--- src/rtl/seq_mag_comparator.sv ---
// ---------------------------------------------------------------------------
// seq_mag_comparator
//   Multi-cycle magnitude comparator for wide operands. The operands are
//   latched into shift registers and compared CHUNK bits per cycle, most
//   significant chunk first. Comparison stops at the first differing chunk,
//   so the latency is the 1-based index of that chunk (NCHUNK when equal).
//
//   Optional feature macro: COMP_SIGNED_EN
//     defined   -> 'sgn' port exists; sgn=1 selects two's-complement order
//                  (the MSB chunk is compared as signed, the rest unsigned).
//     undefined -> no 'sgn' port; every compare is unsigned.
//
// Parameters
//   WIDTH  operand width, integer multiple of CHUNK
//   CHUNK  bits compared per cycle
//
// Ports
//   clk        clock, all state on rising edge
//   rst        synchronous reset, active-high
//   in_valid   operands valid
//   in_ready   high in IDLE only
//   in1, in2   operands A and B
//   sgn        signed compare select (COMP_SIGNED_EN only)
//   out_valid  result valid (DONE state)
//   out_ready  consumer accepts result
//   g, e, l    one-hot A>B, A==B, A<B
//   out        result code: 01 greater, 10 equal, 00 less
// ---------------------------------------------------------------------------
module seq_mag_comparator #(
    parameter int WIDTH = 32,
    parameter int CHUNK = 8
) (
    input  logic             clk,
    input  logic             rst,
    input  logic             in_valid,
    output logic             in_ready,
    input  logic [WIDTH-1:0] in1,
    input  logic [WIDTH-1:0] in2,
`ifdef COMP_SIGNED_EN
    input  logic             sgn,
`endif
    output logic             out_valid,
    input  logic             out_ready,
    output logic             g,
    output logic             e,
    output logic             l,
    output logic [1:0]       out
);

    localparam int NCHUNK = WIDTH / CHUNK;
    localparam int CW     = (NCHUNK > 1) ? $clog2(NCHUNK) : 1;
    localparam logic [CW-1:0]    CNT_LAST = CW'(NCHUNK - 1);
    localparam logic [CHUNK-1:0] SIGN_BIT = CHUNK'(1) << (CHUNK - 1);

    typedef enum logic [1:0] {
        IDLE = 2'd0,
        CMP  = 2'd1,
        DONE = 2'd2
    } state_t;

    state_t           state_reg, state_next;
    logic [WIDTH-1:0] a_reg, a_next;
    logic [WIDTH-1:0] b_reg, b_next;
    logic [CW-1:0]    cnt_reg, cnt_next;
    logic             sgn_reg, sgn_next;
    logic             g_reg, g_next;
    logic             e_reg, e_next;
    logic             l_reg, l_next;
    logic [1:0]       out_reg, out_next;

    logic             sgn_in;
    logic             msb_flip;
    logic [CHUNK-1:0] top_a, top_b;

`ifdef COMP_SIGNED_EN
    assign sgn_in = sgn;
`else
    assign sgn_in = 1'b0;
`endif

    // The counter only equals CNT_LAST on the first CMP cycle, i.e. while
    // the MSB chunk sits at the top of the shift registers. Inverting the
    // sign bit of both chunks turns a signed compare into an unsigned one.
    assign msb_flip = sgn_reg && (cnt_reg == CNT_LAST);
    assign top_a    = a_reg[WIDTH-1 -: CHUNK] ^ (msb_flip ? SIGN_BIT : '0);
    assign top_b    = b_reg[WIDTH-1 -: CHUNK] ^ (msb_flip ? SIGN_BIT : '0);

    always_comb begin
        state_next = state_reg;
        a_next     = a_reg;
        b_next     = b_reg;
        cnt_next   = cnt_reg;
        sgn_next   = sgn_reg;
        g_next     = g_reg;
        e_next     = e_reg;
        l_next     = l_reg;
        out_next   = out_reg;
        in_ready   = (state_reg == IDLE);
        out_valid  = (state_reg == DONE);

        case (state_reg)
            IDLE: begin
                if (in_valid) begin
                    a_next     = in1;
                    b_next     = in2;
                    sgn_next   = sgn_in;
                    cnt_next   = CNT_LAST;
                    state_next = CMP;
                end
            end
            CMP: begin
                if (top_a != top_b) begin
                    g_next     = (top_a > top_b);
                    e_next     = 1'b0;
                    l_next     = (top_a < top_b);
                    out_next   = (top_a > top_b) ? 2'b01 : 2'b00;
                    state_next = DONE;
                end else if (cnt_reg != '0) begin
                    a_next   = a_reg << CHUNK;
                    b_next   = b_reg << CHUNK;
                    cnt_next = cnt_reg - CW'(1);
                end else begin
                    g_next     = 1'b0;
                    e_next     = 1'b1;
                    l_next     = 1'b0;
                    out_next   = 2'b10;
                    state_next = DONE;
                end
            end
            DONE: begin
                if (out_ready) begin
                    state_next = IDLE;
                end
            end
            default: begin
                state_next = IDLE;
            end
        endcase
    end

    always_ff @(posedge clk) begin
        if (rst) begin
            state_reg <= IDLE;
            a_reg     <= '0;
            b_reg     <= '0;
            cnt_reg   <= '0;
            sgn_reg   <= 1'b0;
            g_reg     <= 1'b0;
            e_reg     <= 1'b0;
            l_reg     <= 1'b0;
            out_reg   <= 2'b00;
        end else begin
            state_reg <= state_next;
            a_reg     <= a_next;
            b_reg     <= b_next;
            cnt_reg   <= cnt_next;
            sgn_reg   <= sgn_next;
            g_reg     <= g_next;
            e_reg     <= e_next;
            l_reg     <= l_next;
            out_reg   <= out_next;
        end
    end

    assign g   = g_reg;
    assign e   = e_reg;
    assign l   = l_reg;
    assign out = out_reg;

endmodule

--- config.mk ---
export PLATFORM = ihp-sg13g2
export DESIGN_NAME = seq_mag_comparator
export DESIGN_NICKNAME = d
export VERILOG_FILES = /design/src/rtl/seq_mag_comparator.sv
export SDC_FILE = /design/constraint.sdc
export NUM_CORES = 1
export LEC_CHECK = 0
export BUFFER_PORTS_ARGS = -buffer_cell sg13g2_buf_4
export CORE_MARGIN = 22
export CORE_UTILIZATION = 45
export DETAILED_ROUTE_END_ITERATION = 8
export PLACE_DENSITY_LB_ADDON = 0.15
export SLEW_MARGIN = 5
export SYNTH_ARGS = -nofsm -noshare
export SYNTH_HDL_FRONTEND = slang
export SYNTH_SLANG_ARGS = --single-unit
--- constraint.sdc ---
create_clock -name clk -period 1.55 [get_ports clk]
set_input_delay 0.2325 -clock clk [delete_from_list [all_inputs] [get_ports clk]]
set_output_delay 0.2325 -clock clk [all_outputs]
set_load 0.005 [all_outputs]
# Word-level counts from Yosys, hierarchy flattened
# Cells that the tools add are included.
# op_classes
n_reduce_logical	6
n_eq_ne	9
order_cmp	2
add_sub_neg	1
n_mux	24
# ops
op	count
2-to-1 mux 32 bit	6
one-hot mux 32 bit (2 select lines)	2
2-to-1 mux 2 bit	8
greater-than comparator 8 bit	1
< comparator 8 bit	1
inequality test 2 bit (second input constant)	4
inequality test 8 bit	1
2-to-1 mux 1 bit	6
one-hot mux 2 bit (3 select lines)	1
one-hot mux 2 bit (2 select lines)	1
AND reduction 4 bit	1
nonzero test 2 bit	2
inequality test 3 bit (second input constant)	1
AND reduction 3 bit	1
== test 2 x 1 -> 1 bit (second input constant)	1
== test 2 bit (second input constant)	1
zero test 2 bit	1
inequality test 2 x 1 -> 1 bit (second input constant)	1
AND reduction 2 bit	1
subtractor 2 x 1 -> 2 bit (second input constant)	1
# totals
regBits	73
out_inout_bits	7
word_cells	50

# Longest topological paths before layout
# Gate-level depths: netlist of run 1.
# logic_depth
word_depth	4
ltp_mapped	9
mapped_depth_nobuf	5

# Worst setup path after synthesis of run 1
# No wires, ideal clock.
# synth_path
path_type	register -> register
from	register a_reg[31]
to	register a_reg[14]
arrival_ps	1061
required_time_ps	1422
slack_ps	360
path_buffers	2
path_stages_with_launch	8
path_cell_list	dfrbpq_1 -> xnor2_1 -> nand4_1 -> nor2_2 -> buf_8 -> buf_16 -> mux2_1 -> a21oi_2
# synth_via
elab_chain_cells	3
# synth_rtl
item	line_no	source
start: declaration	62	logic [WIDTH-1:0] a_reg, a_next;
start signal: assignment	154	a_reg <= a_next;
inequality test 8 bit	112	if (top_a != top_b) begin
inequality test 2 bit (no source line)	-	
AND reduction 4 bit (no source line)	-	
# Every way passes these cells.
# A chain may end at the register's enable or synchronous reset.

# Worst setup path in the final report of run 1
# layout_path
from	register a_reg[31]
to	register a_reg[12]
# Same word-level chain as after synthesis.

==> key figures, run 1 <==
Final layout
  • Layout cell share with drive strength beyond 1: 19.2%
  • # diodes: 0
  • Area grow syn2layout: 24.3%
  • Non-filler instance count after layout: 749
  • Utilization after layout: 57.2%
  • Final nets: 810

Synth
  • Compound-Gate Fraction of Synth Area: 16.6%
  • Fraction of the mapped netlist area in simple logic gates: 24.6%
  • Area contributors post-synth: dfrbpq_1 (40%), mux2_1 (10%), and2_1 (6.9%)
  • Cells after Synth: 552
  • Main synth FF type: dfrbpq_1
  • Area leader, netlist: dfrbpq_1
  • Most frequent cell after synthesis: dfrbpq_1
  • Syn Area/Cell: 15.7 sq um
  • Sequential fraction of the synthesis area: 40.2%
  • Share of the synthesized area in the top cell type: 40.2%
  • Largest family of logic cells by synthesized area: simple AND/OR/NAND/NOR gates
  • Mux cell area share after synthesis: 10.1%
  • Register bit total from synthesis: 71
  • Synthesized area: 8660 sq um
  • Syn. warnings: 1
  • Top cells by count, synth: dfrbpq_1 (71), nand2_1 (69), and2_1 (66), mux2_1 (48), o21ai_1 (39)
  • Netlist cell types: 29
  • Xor/xnor share of the synthesized area: 1.34%

Setup path
  • CP max stage cell: dfrbpq_1
  • Buf/Inv on CP: 2
  • Max stage delay on crit path: 0.22 ns
  • CP Cell Sequence: xnor2_1, nand4_1, nor2_2, buf_8, buf_1, mux2_1, a21oi_2
  • Crit path launch type: flop
  • Worst setup EP type: flop
  • CP startpoint: a_reg[31]
  • Crit Path Class: flop to flop
  • CP arrival: 1.64 ns
  • Worst R2R Start: a_reg[31]
  • Required @ worst endpoint: 1.76 ns
  • Maximum fanout along the worst path: 8
  • Cell family with most CP delay: simple AND/OR/NAND/NOR gates

Global route
  • Initial antenna violation count: 0
  • First-pass GRT wire length: 29,800 um
  • Vias in the first global route: 4,714
  • Total grt overflow: 0
  • Largest net degree at the start of global routing: 17
  • Aggregate global-route resource usage: 7.72%

Timing
  • Max-fanout violation count: 1
  • Slew @ Worst Pin: 0.282 ns
  • RSZ-0062 raised after global routing: no
  • Final setup vio count: 0
  • Post-route setup TNS: 0 ns
  • Period utilization: 92.2%
  • Rel. slew slack: 88.7%
  • Setup Skew: 0.00493 ns
  • Hold Vio Cnt, Final: 0
  • Slew Viols, Final: 0
  • FMAX: 699 MHz
  • Worst hold slack: 0.0649 ns
  • Fin crit period: 1.43 ns

Power and ir drop
  • Peak supply drop: 8960 uV
  • Leak Pwr: 565 nW
  • Power density over cell area: 498 nW/um^2

Placed design
  • Buffers on Ports: 74
  • Placed Cells: 723
  • RD Place Congestion: 0.510
  • Post-DP HPWL: 15,000 um

Drt
  • Metal3 wire length: 8470 um
  • Mean routed wirelength per cell: 24.6 um
  • Highest routing layer actually used: Metal4
  • Remaining DRCs: 0
  • Metal2 WL: 9570 um
  • Drt first pass iters: 4
  • Vias: 4,280
  • Via/cell ratio: 5.71
  • DR WL Metal4: 418 um
  • Drt total wl: 18,500 um
  • Initial DRC count: 221
  • Antenna Nets Post-Route: 0

Clock tree
  • Latest clock arrival within the worst-skew pair: 0.34 ns
  • Root buffer cell: buf_4
  • Clk slew on worst S/H paths: 0.03 ns
  • Post-CTS Hold Buffers: 0
  • CTS Buf Count: 17
  • CTS tree: built
  • Post_cts resized: 0
  • Max clock buf depth: 2
  • Clk sinks: 71
  • Htree depth: 4
  • Postcts setup bufs: 0

Floorplan
  • Top-Level Pins: 75
  • Row count: 36
  • Tapcell Cnt: 0
  • Initial Utilization: 46.0%
  • Die extent in y: 183 um
  • Total die area: 33,400 sq um
  • Die X: 183 um
  • Core area: 18,800 sq um

Run status
  • Violated checks: max-fanout violations
  • Status: finished, violations left

Hold path
  • Hold Crit Class: input pin to flop
  • Hold path start: in1[3]

Run
  • MaxCap Viol Count: 0
## where the power goes
part / total [mW] / switching (mW) / internal, mW
Combinational: 1.20 / 0.616 / 0.587
Clock: 1.33 / 0.530 / 0.795
Sequential: 2.83 / 0.0927 / 2.74
Total: 5.36 / 1.24 / 4.12
## cell usage in the layout, fill, tap and decap left out, drive strengths merged
cell,n
and2,66
nor3,20
nand3,18
a221oi,4
nand2b,8
a22oi,32
nand4,2
o21ai,39
a21oi,55
buf,172
xnor2,8
nor4,1
nand2,69
tiehi,71
dfrbpq,71
mux2,48
nor2,10
inv,12
nor2b,23
or3,1
and4,18
a21o,1
## logic make-up after synthesis
group / after synthesis
buffers and inverters: 57
AO/OA/AOI/OAI: 131
multiplexers: 48
flip-flops: 71
XOR/XNOR: 8
other: 1
AND/OR/NAND/NOR: 236
## path summary, 6_finish.rpt
path	end	slack, ns	depth (start not counted)
setup / recovery	a_reg[12]	0.12	7
hold / removal	a_reg[3]	0.06	3
setup reg to reg	a_reg[12]	0.12	7
hold reg to reg	a_reg[2]	0.30	2
## stage by stage
stage	cell area, sq um	total power [mW]	setup slack [ns]
after global routing	10800	5.59	0.0114
after global placement	10300	4.03	0.184
after detailed placement	10300	4.05	0.146
final	10800	5.36	0.120
after floorplan	9160	3.76	0.360
after CTS	10800	5.38	0.121
## routing by layer
metal,track usage [%],up-vias
Metal2,19.0,1908
Metal4,0,0
Metal1,-,2299
Metal5,0,-
Metal3,12.6,73
## tightest hold or removal path: stages
cell and delay [ns]:
buf_4 0.06, nand2_1 0.03, a21oi_1 0.05
## cell type report
| type | instances | area [sq um] |
|---|---|---|
| fill | 1065 | 8060 |
| multi-input combinational | 423 | 4550 |
| sequential | 71 | 3480 |
| timing repair buffer | 155 | 1750 |
| tie | 71 | 515 |
| clock buffer | 17 | 392 |
| clock inverter | 9 | 49.0 |
| inverter | 3 | 16.3 |
Power figures use the tool's default switching activity.
==> run 2, diff against run 1 <==
--- a/config.mk
+++ b/config.mk
@@ -6,6 +6,7 @@
 export NUM_CORES = 1
 export LEC_CHECK = 0
 export BUFFER_PORTS_ARGS = -buffer_cell sg13g2_buf_4
+export CORE_ASPECT_RATIO = 1.75
 export CORE_MARGIN = 22
 export CORE_UTILIZATION = 45
 export DETAILED_ROUTE_END_ITERATION = 8
==> constraint.sdc (replaced) <==
create_clock -name clk -period 1.3 [get_ports clk]
set_input_delay 0.195 -clock clk [delete_from_list [all_inputs] [get_ports clk]]
set_output_delay 0.195 -clock clk [all_outputs]
set_load 0.005 [all_outputs]
==> run 2 against run 1 <==
Effect of this change: the run ends with max-fanout violations, negative setup slack unresolved; sequential cell count unchanged; largest cell class unchanged; critical path depth unchanged; wire length increased by 6.5%; clock power increased by 98%; clock skew increased by 0.0038 ns; die area increased by 1.4%; maximum frequency increased by 7.4%; highest routed layer unchanged; first-iteration DRC count decreased by 35%.
==> key figures, run 2 (synthesized netlist as in run 1, its figures left out) <==
Drt
  • Drt total wl: 19,600 um (+6.5%)
  • Drt first pass iters: 4 (unchanged)
  • Metal3 wire length: 7710 um (-8.9%)
  • Initial DRC count: 143 (-35%)
  • Remaining DRCs: 0 (unchanged)
  • Via/cell ratio: 5.71 (about the same)
  • Vias: 4,436 (+3.6%)
  • Antenna Nets Post-Route: 0 (unchanged)
  • DR WL Metal4: 799 um (+91%)
  • Metal2 WL: 11,100 um (+16%)
  • Mean routed wirelength per cell: 25.3 um (+2.6%)

Clock tree
  • Max clock buf depth: 2 (unchanged)
  • Latest clock arrival within the worst-skew pair: 0.30 ns (-0.04 ns)
  • Htree depth: 4 (unchanged)
  • Root buffer cell: buf_8
  • Clk slew on worst S/H paths: 0.03 ns (about the same)
  • Post-CTS Hold Buffers: 0 (unchanged)
  • CTS Buf Count: 17 (unchanged)
  • Clk sinks: 71 (unchanged)
  • CTS tree: built

Placed design
  • Post-DP HPWL: 15,900 um (+6.0%)
  • Buffers on Ports: 74 (unchanged)
  • Placed Cells: 745 (+3.0%)
  • RD Place Congestion: 0.519 (+1.7%)

Global route
  • Gr busiest metal: Metal2
  • GR Metal2 Demand/Resource: 22.3% (+3.3 points)
  • Metal4 GRT Util: 0.314% (+0.31 points)
  • Initial antenna violation count: 0 (unchanged)
  • Aggregate global-route resource usage: 8.11% (+0.39 points)
  • First-pass GRT wire length: 30,300 um (+1.5%)
  • Vias in the first global route: 4,574 (-3.0%)
  • GR Util Metal3: 11.2% (-1.4 points)
  • Largest net degree at the start of global routing: 17 (unchanged)
  • Total grt overflow: 0 (unchanged)

Setup path
  • Worst R2R Start: b_reg[27]
  • Required @ worst endpoint: 1.47 ns (-0.29 ns)
  • Worst setup EP type: flop
  • Crit Path Class: flop to flop
  • CP arrival: 1.50 ns (-0.14 ns)
  • CP startpoint: b_reg[27]
  • CP max stage cell: nand4_1
  • Maximum fanout along the worst path: 6 (-2)
  • Max stage delay on crit path: 0.23 ns (about the same)
  • Crit path launch type: flop
  • CP Cell Sequence: xnor2_1, nand4_1, nor2_2, buf_8, buf_2, and4_1, nor3_1

Final layout
  • Area grow syn2layout: 35.3%
  • Most frequent cells in the layout: buf_4 (76), tiehi (71), buf_1 (69), nand2_1 (68), dfrbpq_1 (66)
  • Multi-input gate area: 4580 sq um (+0.60%)
  • Final nets: 838 (+3.5%)
  • Non-filler instance count after layout: 777 (+3.7%)
  • # diodes: 0 (unchanged)
  • Seq. cell area: 3490 sq um (+0.26%)
  • Fillers: 1,000 (-6.1%)
  • Commonest non-fill, non-tap cell in the layout: buf_4
  • Layout cell share with drive strength beyond 1: 22.7% (+3.4 points)

Floorplan
  • Total die area: 33,900 sq um (+1.4%)
  • Die extent in y: 227 um (+25%)
  • Top-Level Pins: 75 (unchanged)
  • Tapcell Cnt: 0 (unchanged)
  • Core area: 19,000 sq um (+0.93%)
  • Die X: 149 um (-19%)
  • Row count: 48 (+33%)
  • Initial Utilization: 45.6% (-0.42 points)

Power and ir drop
  • Psw: 1.71 mW (+38%)
  • Clk pwr share: 33.8% (+9.1 points)
  • Leak Pwr: 543 nW (-3.9%)
  • Logic pwr share: 22.9% (+0.4 points)
  • Flop pwr share: 43.3% (-9.5 points)
  • Power density over cell area: 668 nW/um^2 (+34%)
  • Sw Share: 21.9% (-1.3 points)
  • Peak supply drop: 26,700 uV (+200%)
  • Pint: 6.11 mW (+48%)

Timing
  • Hold Vio Cnt, Final: 0 (unchanged)
  • Period utilization: 102% (+10 points)
  • Rel. slew slack: 91.3% (+2.5 points)
  • Slew @ Worst Pin: 0.219 ns (-0.0635 ns)
  • RSZ-0062 raised after global routing: yes
  • Final setup vio count: 25 (+25)
  • Worst hold slack: 0.0661 ns (+0.00123 ns)
  • FMAX: 751 MHz (+7.4%)
  • Slew Viols, Final: 0 (unchanged)
  • Setup WS post-layout: -0.0317 ns (-0.152 ns)
  • Max-fanout violation count: 1 (unchanged)
  • Fin crit period: 1.33 ns (-0.0981 ns)
  • Setup Skew: 0.00873 ns (+0.00380 ns)

Hold path
  • Hold Crit Class: input pin to flop
  • Hold path start: in2[0]

Run
  • MaxCap Viol Count: 0 (unchanged)

Run status
  • Violated checks: max-fanout violations, negative setup slack
  • Status: finished, violations left
[run 2: changes by cell type in the layout (fill, tap and decap cells not counted), sizes merged]
| cell | previous run | this run |
|---|---|---|
| buf | 172 | 200 |
[run 2: path summary, 6_finish.rpt]
kind	to	slack (ns)	depth (start not counted)
hold reg to reg	a_reg[3]	0.30	2
setup reg to reg	b_reg[29]	-0.03	7
setup / recovery	b_reg[29]	-0.03	7
hold / removal	b_reg[0]	0.07	3
[run 2: critical path, delay by kind of cell, from the launching register on]
kind,cells,cell delay (ns)
XOR/XNOR,1,0.16
buffers and inverters,2,0.24
flip-flops,1,0.21
AND/OR/NAND/NOR,4,0.59
[run 2: power by group through the flow]
| stage | Combinational (mW) | Clock [mW] | Sequential [mW] |
|---|---|---|---|
| 4_1_cts | 1.63 | 2.69 | 3.38 |
| 3_3_place_gp | 1.58 | 0 | 3.40 |
| 2_1_floorplan | 1.12 | 0 | 3.36 |
| 5_1_grt | 1.94 | 2.78 | 3.40 |
| 6_report | 1.79 | 2.64 | 3.38 |
| 3_5_place_dp | 1.61 | 0 | 3.40 |
[run 2: layout make-up]
class                   instances  area share, %
flip-flops and latches         71           29.8
inverters                       3          0.139
multi-input cells             423           39.1
repair buffers                183           19.7
tie cells                      71           4.40
clock inverters                 9          0.418
clock buffers                  17           6.40
[run 2: per-stage QoR]
step	TNS (ns)	cell area [sq um]	setup WS (ns)	total power, mW	util (%)
global route	-3.78	11700	-0.116	8.12	61.7
detailed placement	-0.218	10700	-0.0333	5.01	56.1
global placement	0	10700	0.00165	4.98	56.1
finish	-0.244	11700	-0.0317	7.82	61.7
floorplan	0	9160	0.110	4.49	-
CTS	0	11500	0.0112	7.70	60.5
[run 2: metal layers]
layer / share of wire (%) / vias to the layer above
Metal1: - / 2361
Metal2: 57 / 1962
Metal5: 0 / -
Metal4: 4.1 / 0
Metal3: 39 / 113
[run 2: what timing repair did]
action	in CTS	in global routing
setup buffers	1	7
gates resized for setup	7	19
endpoints found under the setup margin	32	66
pin swaps	3	9
==> run 3, diff against run 2 <==
--- a/config.mk
+++ b/config.mk
@@ -10,7 +10,8 @@
 export CORE_MARGIN = 22
 export CORE_UTILIZATION = 45
 export DETAILED_ROUTE_END_ITERATION = 8
-export PLACE_DENSITY_LB_ADDON = 0.15
+export MAX_ROUTING_LAYER = Metal4
+export PLACE_DENSITY = 0.73
 export SLEW_MARGIN = 5
 export SYNTH_ARGS = -nofsm -noshare
 export SYNTH_HDL_FRONTEND = slang
==> run 3 against run 2 <==
Effect of this change: the run ends with max-fanout violations unresolved; sequential power barely moved; first-iteration DRC count up 110%; critical path depth grew 2; total power increased by 0.39%; register-to-register slack improved by 0.07 ns; sequential cell count is the same; clock power about the same; hold slack improved by 0.0021 ns; critical endpoint is now b_reg[23]; highest routed layer unchanged; combinational power hardly changed; largest cell class unchanged; setup slack better by 0.069 ns.
==> key figures, run 3 (synthesized netlist as in run 1, its figures left out) <==
Run status
  • Status: finished, violations left
  • Violated checks: max-fanout violations

Hold path
  • Hold depth: 3 (unchanged)
  • Hold Crit Class: input pin to flop
  • Hold path endpoint: a_reg[2]
  • Hold path start: in1[2]

Floorplan
  • Die extent in y: 227 um (unchanged)
  • Top-Level Pins: 75 (unchanged)
  • Tapcell Cnt: 0 (unchanged)
  • Total die area: 33,900 sq um (unchanged)
  • Row count: 48 (unchanged)
  • Initial Utilization: 45.6% (unchanged)
  • Die X: 149 um (unchanged)
  • Core area: 19,000 sq um (unchanged)

Timing
  • Slew @ Worst Pin: 0.230 ns (+0.0108 ns)
  • Slew Viols, Final: 0 (unchanged)
  • FMAX: 792 MHz (+5.4%)
  • Setup Skew: 0.00546 ns (-0.00327 ns)
  • Max-fanout violation count: 1 (unchanged)
  • Rel. slew slack: 90.8% (-0.43 points)
  • Period utilization: 97.2% (-5.3 points)
  • Fin crit period: 1.26 ns (-0.0685 ns)
  • RSZ-0062 raised after global routing: yes
  • Hold Vio Cnt, Final: 0 (unchanged)
  • Final setup vio count: 0 (-100%)

Clock tree
  • Htree depth: 4 (unchanged)
  • CTS tree: built
  • Clk sinks: 71 (unchanged)
  • Latest clock arrival within the worst-skew pair: 0.30 ns (about the same)
  • Post-CTS Hold Buffers: 0 (unchanged)
  • Max clock buf depth: 2 (unchanged)
  • Clk slew on worst S/H paths: 0.03 ns (about the same)
  • CTS Buf Count: 17 (unchanged)
  • Root buffer cell: buf_8

Final layout
  • # diodes: 0 (unchanged)
  • Seq. cell area: 3500 sq um (+0.31%)
  • Non-filler instance count after layout: 789 (+1.5%)
  • Final nets: 850 (+1.4%)
  • Post-Layout Inst Area: 11,700 sq um (+0.25%)
  • Most frequent cells in the layout: buf_1 (79), buf_4 (77), tiehi (71), nand2_1 (69), and2_1 (65)
  • Layout cell share with drive strength beyond 1: 23.3% (+0.67 points)
  • Commonest non-fill, non-tap cell in the layout: buf_1
  • Area grow syn2layout: 35.6%
  • Fillers: 1,000 (unchanged)
  • Multi-input gate area: 4580 sq um (about the same)

Power and ir drop
  • Peak supply drop: 7300 uV (-73%)
  • Leak Pwr: 540 nW (-0.60%)
  • Power density over cell area: 669 nW/um^2 (+0.14%)

Setup path
  • Max stage delay on crit path: 0.21 ns (-0.02 ns)
  • Crit Path Class: flop to flop
  • Required @ worst endpoint: 1.47 ns (about the same)
  • R2r setup slk: 0.04 ns (+0.07 ns)
  • CP max stage cell: dfrbpq_2
  • CP Cell Sequence: xnor2_1, nand4_1, buf_2, nor2_2, buf_2, buf_8, buf_1, mux2_1, a21oi_2
  • Worst setup EP type: flop
  • Worst R2R Start: b_reg[26]
  • Maximum fanout along the worst path: 6 (unchanged)
  • Crit path launch type: flop
  • RR Endpoint: b_reg[23]
  • CP arrival: 1.43 ns (-0.07 ns)
  • Cell mode on critical path: buf_2
  • FF-to-FF path depth: 9 (+2)

Drt
  • Via/cell ratio: 5.81 (+1.9%)
  • Drt total wl: 20,100 um (+2.5%)
  • Vias: 4,588 (+3.4%)
  • Initial DRC count: 297 (+110%)
  • Remaining DRCs: 0 (unchanged)
  • Mean routed wirelength per cell: 25.5 um (+0.99%)
  • Antenna Nets Post-Route: 0 (unchanged)
  • Drt first pass iters: 4 (unchanged)

Placed design
  • Placed Cells: 746 (+0.13%)
  • Buffers on Ports: 74 (unchanged)
  • RD Place Congestion: 0.642 (+24%)
  • Post-DP Area: 10,600 sq um (-0.60%)
  • Post-DP HPWL: 16,300 um (+2.1%)

Global route
  • Total grt overflow: 0 (unchanged)
  • First-pass GRT wire length: 31,800 um (+4.9%)
  • Initial antenna violation count: 0 (unchanged)
  • Vias in the first global route: 4,789 (+4.7%)
  • Aggregate global-route resource usage: 11.7% (+3.6 points)
  • Largest net degree at the start of global routing: 17 (unchanged)

Run
  • MaxCap Viol Count: 0 (unchanged)
-- run 3: how the worst max path moves through the flow --
stage	from	to	slack (ns)	cells past startpoint
floorplan	a_reg[31]	a_reg[14]	0.11	7
global placement	b_reg[26]	a_reg[26]	-0.07	7
detailed placement	b_reg[26]	a_reg[26]	-0.08	7
CTS	b_reg[28]	a_reg[19]	-0.01	7
global route	b_reg[25]	a_reg[19]	-0.05	9
finish	b_reg[26]	b_reg[23]	0.04	9
-- run 3: final cells by class --
type,count,share of cell area [%]
Multi-Input combinational cell,423,39.0
Sequential cell,71,29.8
Timing Repair Buffer,195,19.8
Clock buffer,17,6.38
Tie cell,71,4.39
Clock inverter,9,0.417
Inverter,3,0.139
-- run 3: routing by layer --
metal | track usage (%) | vias to the layer above | wire (um)
Metal5 | - | - | 0
Metal1 | - | 2390 | -
Metal3 | 10.9 | 169 | 7550
Metal2 | 23.4 | 2029 | 11200
Metal4 | 1.16 | 0 | 1430
-- run 3: what timing repair did --
item	in CTS	in global routing
setup endpoints to repair	49	62
pin swaps	1	13
setup buffers	3	18
resized for setup	8	34
hold endpoints to repair	0	0
-- run 3: stage by stage --
stage | util [%] | power (mW) | hold WS, ns | setup TNS, ns | worst slack (ns)
after floorplan | - | 4.49 | 0.280 | 0 | 0.110
after global placement | 55.8 | 4.94 | 0.291 | -0.0876 | -0.0652
after detailed placement | 55.8 | 4.99 | 0.296 | -0.917 | -0.0759
after global routing | 61.8 | 8.14 | 0.0431 | -0.598 | -0.0492
after CTS | 60.3 | 7.67 | 0.0526 | -0.0184 | -0.0119
final | 61.8 | 7.85 | 0.0682 | 0 | 0.0368
-- run 3: where the power goes --
| part | internal, mW | total, mW | switching [mW] |
|---|---|---|---|
| Sequential | 3.28 | 3.39 | 0.112 |
| Combinational | 0.974 | 1.81 | 0.838 |
| Clock | 1.86 | 2.65 | 0.785 |
-- run 3: worst max-delay path, delay by kind of cell (launching register included) --
kind,cells,cell delay [ns]
buffers and inverters,4,0.39
flip-flops,1,0.21
AND/OR/NAND/NOR,2,0.20
multiplexers,1,0.16
XOR/XNOR,1,0.12
AO/OA/AOI/OAI,1,0.06
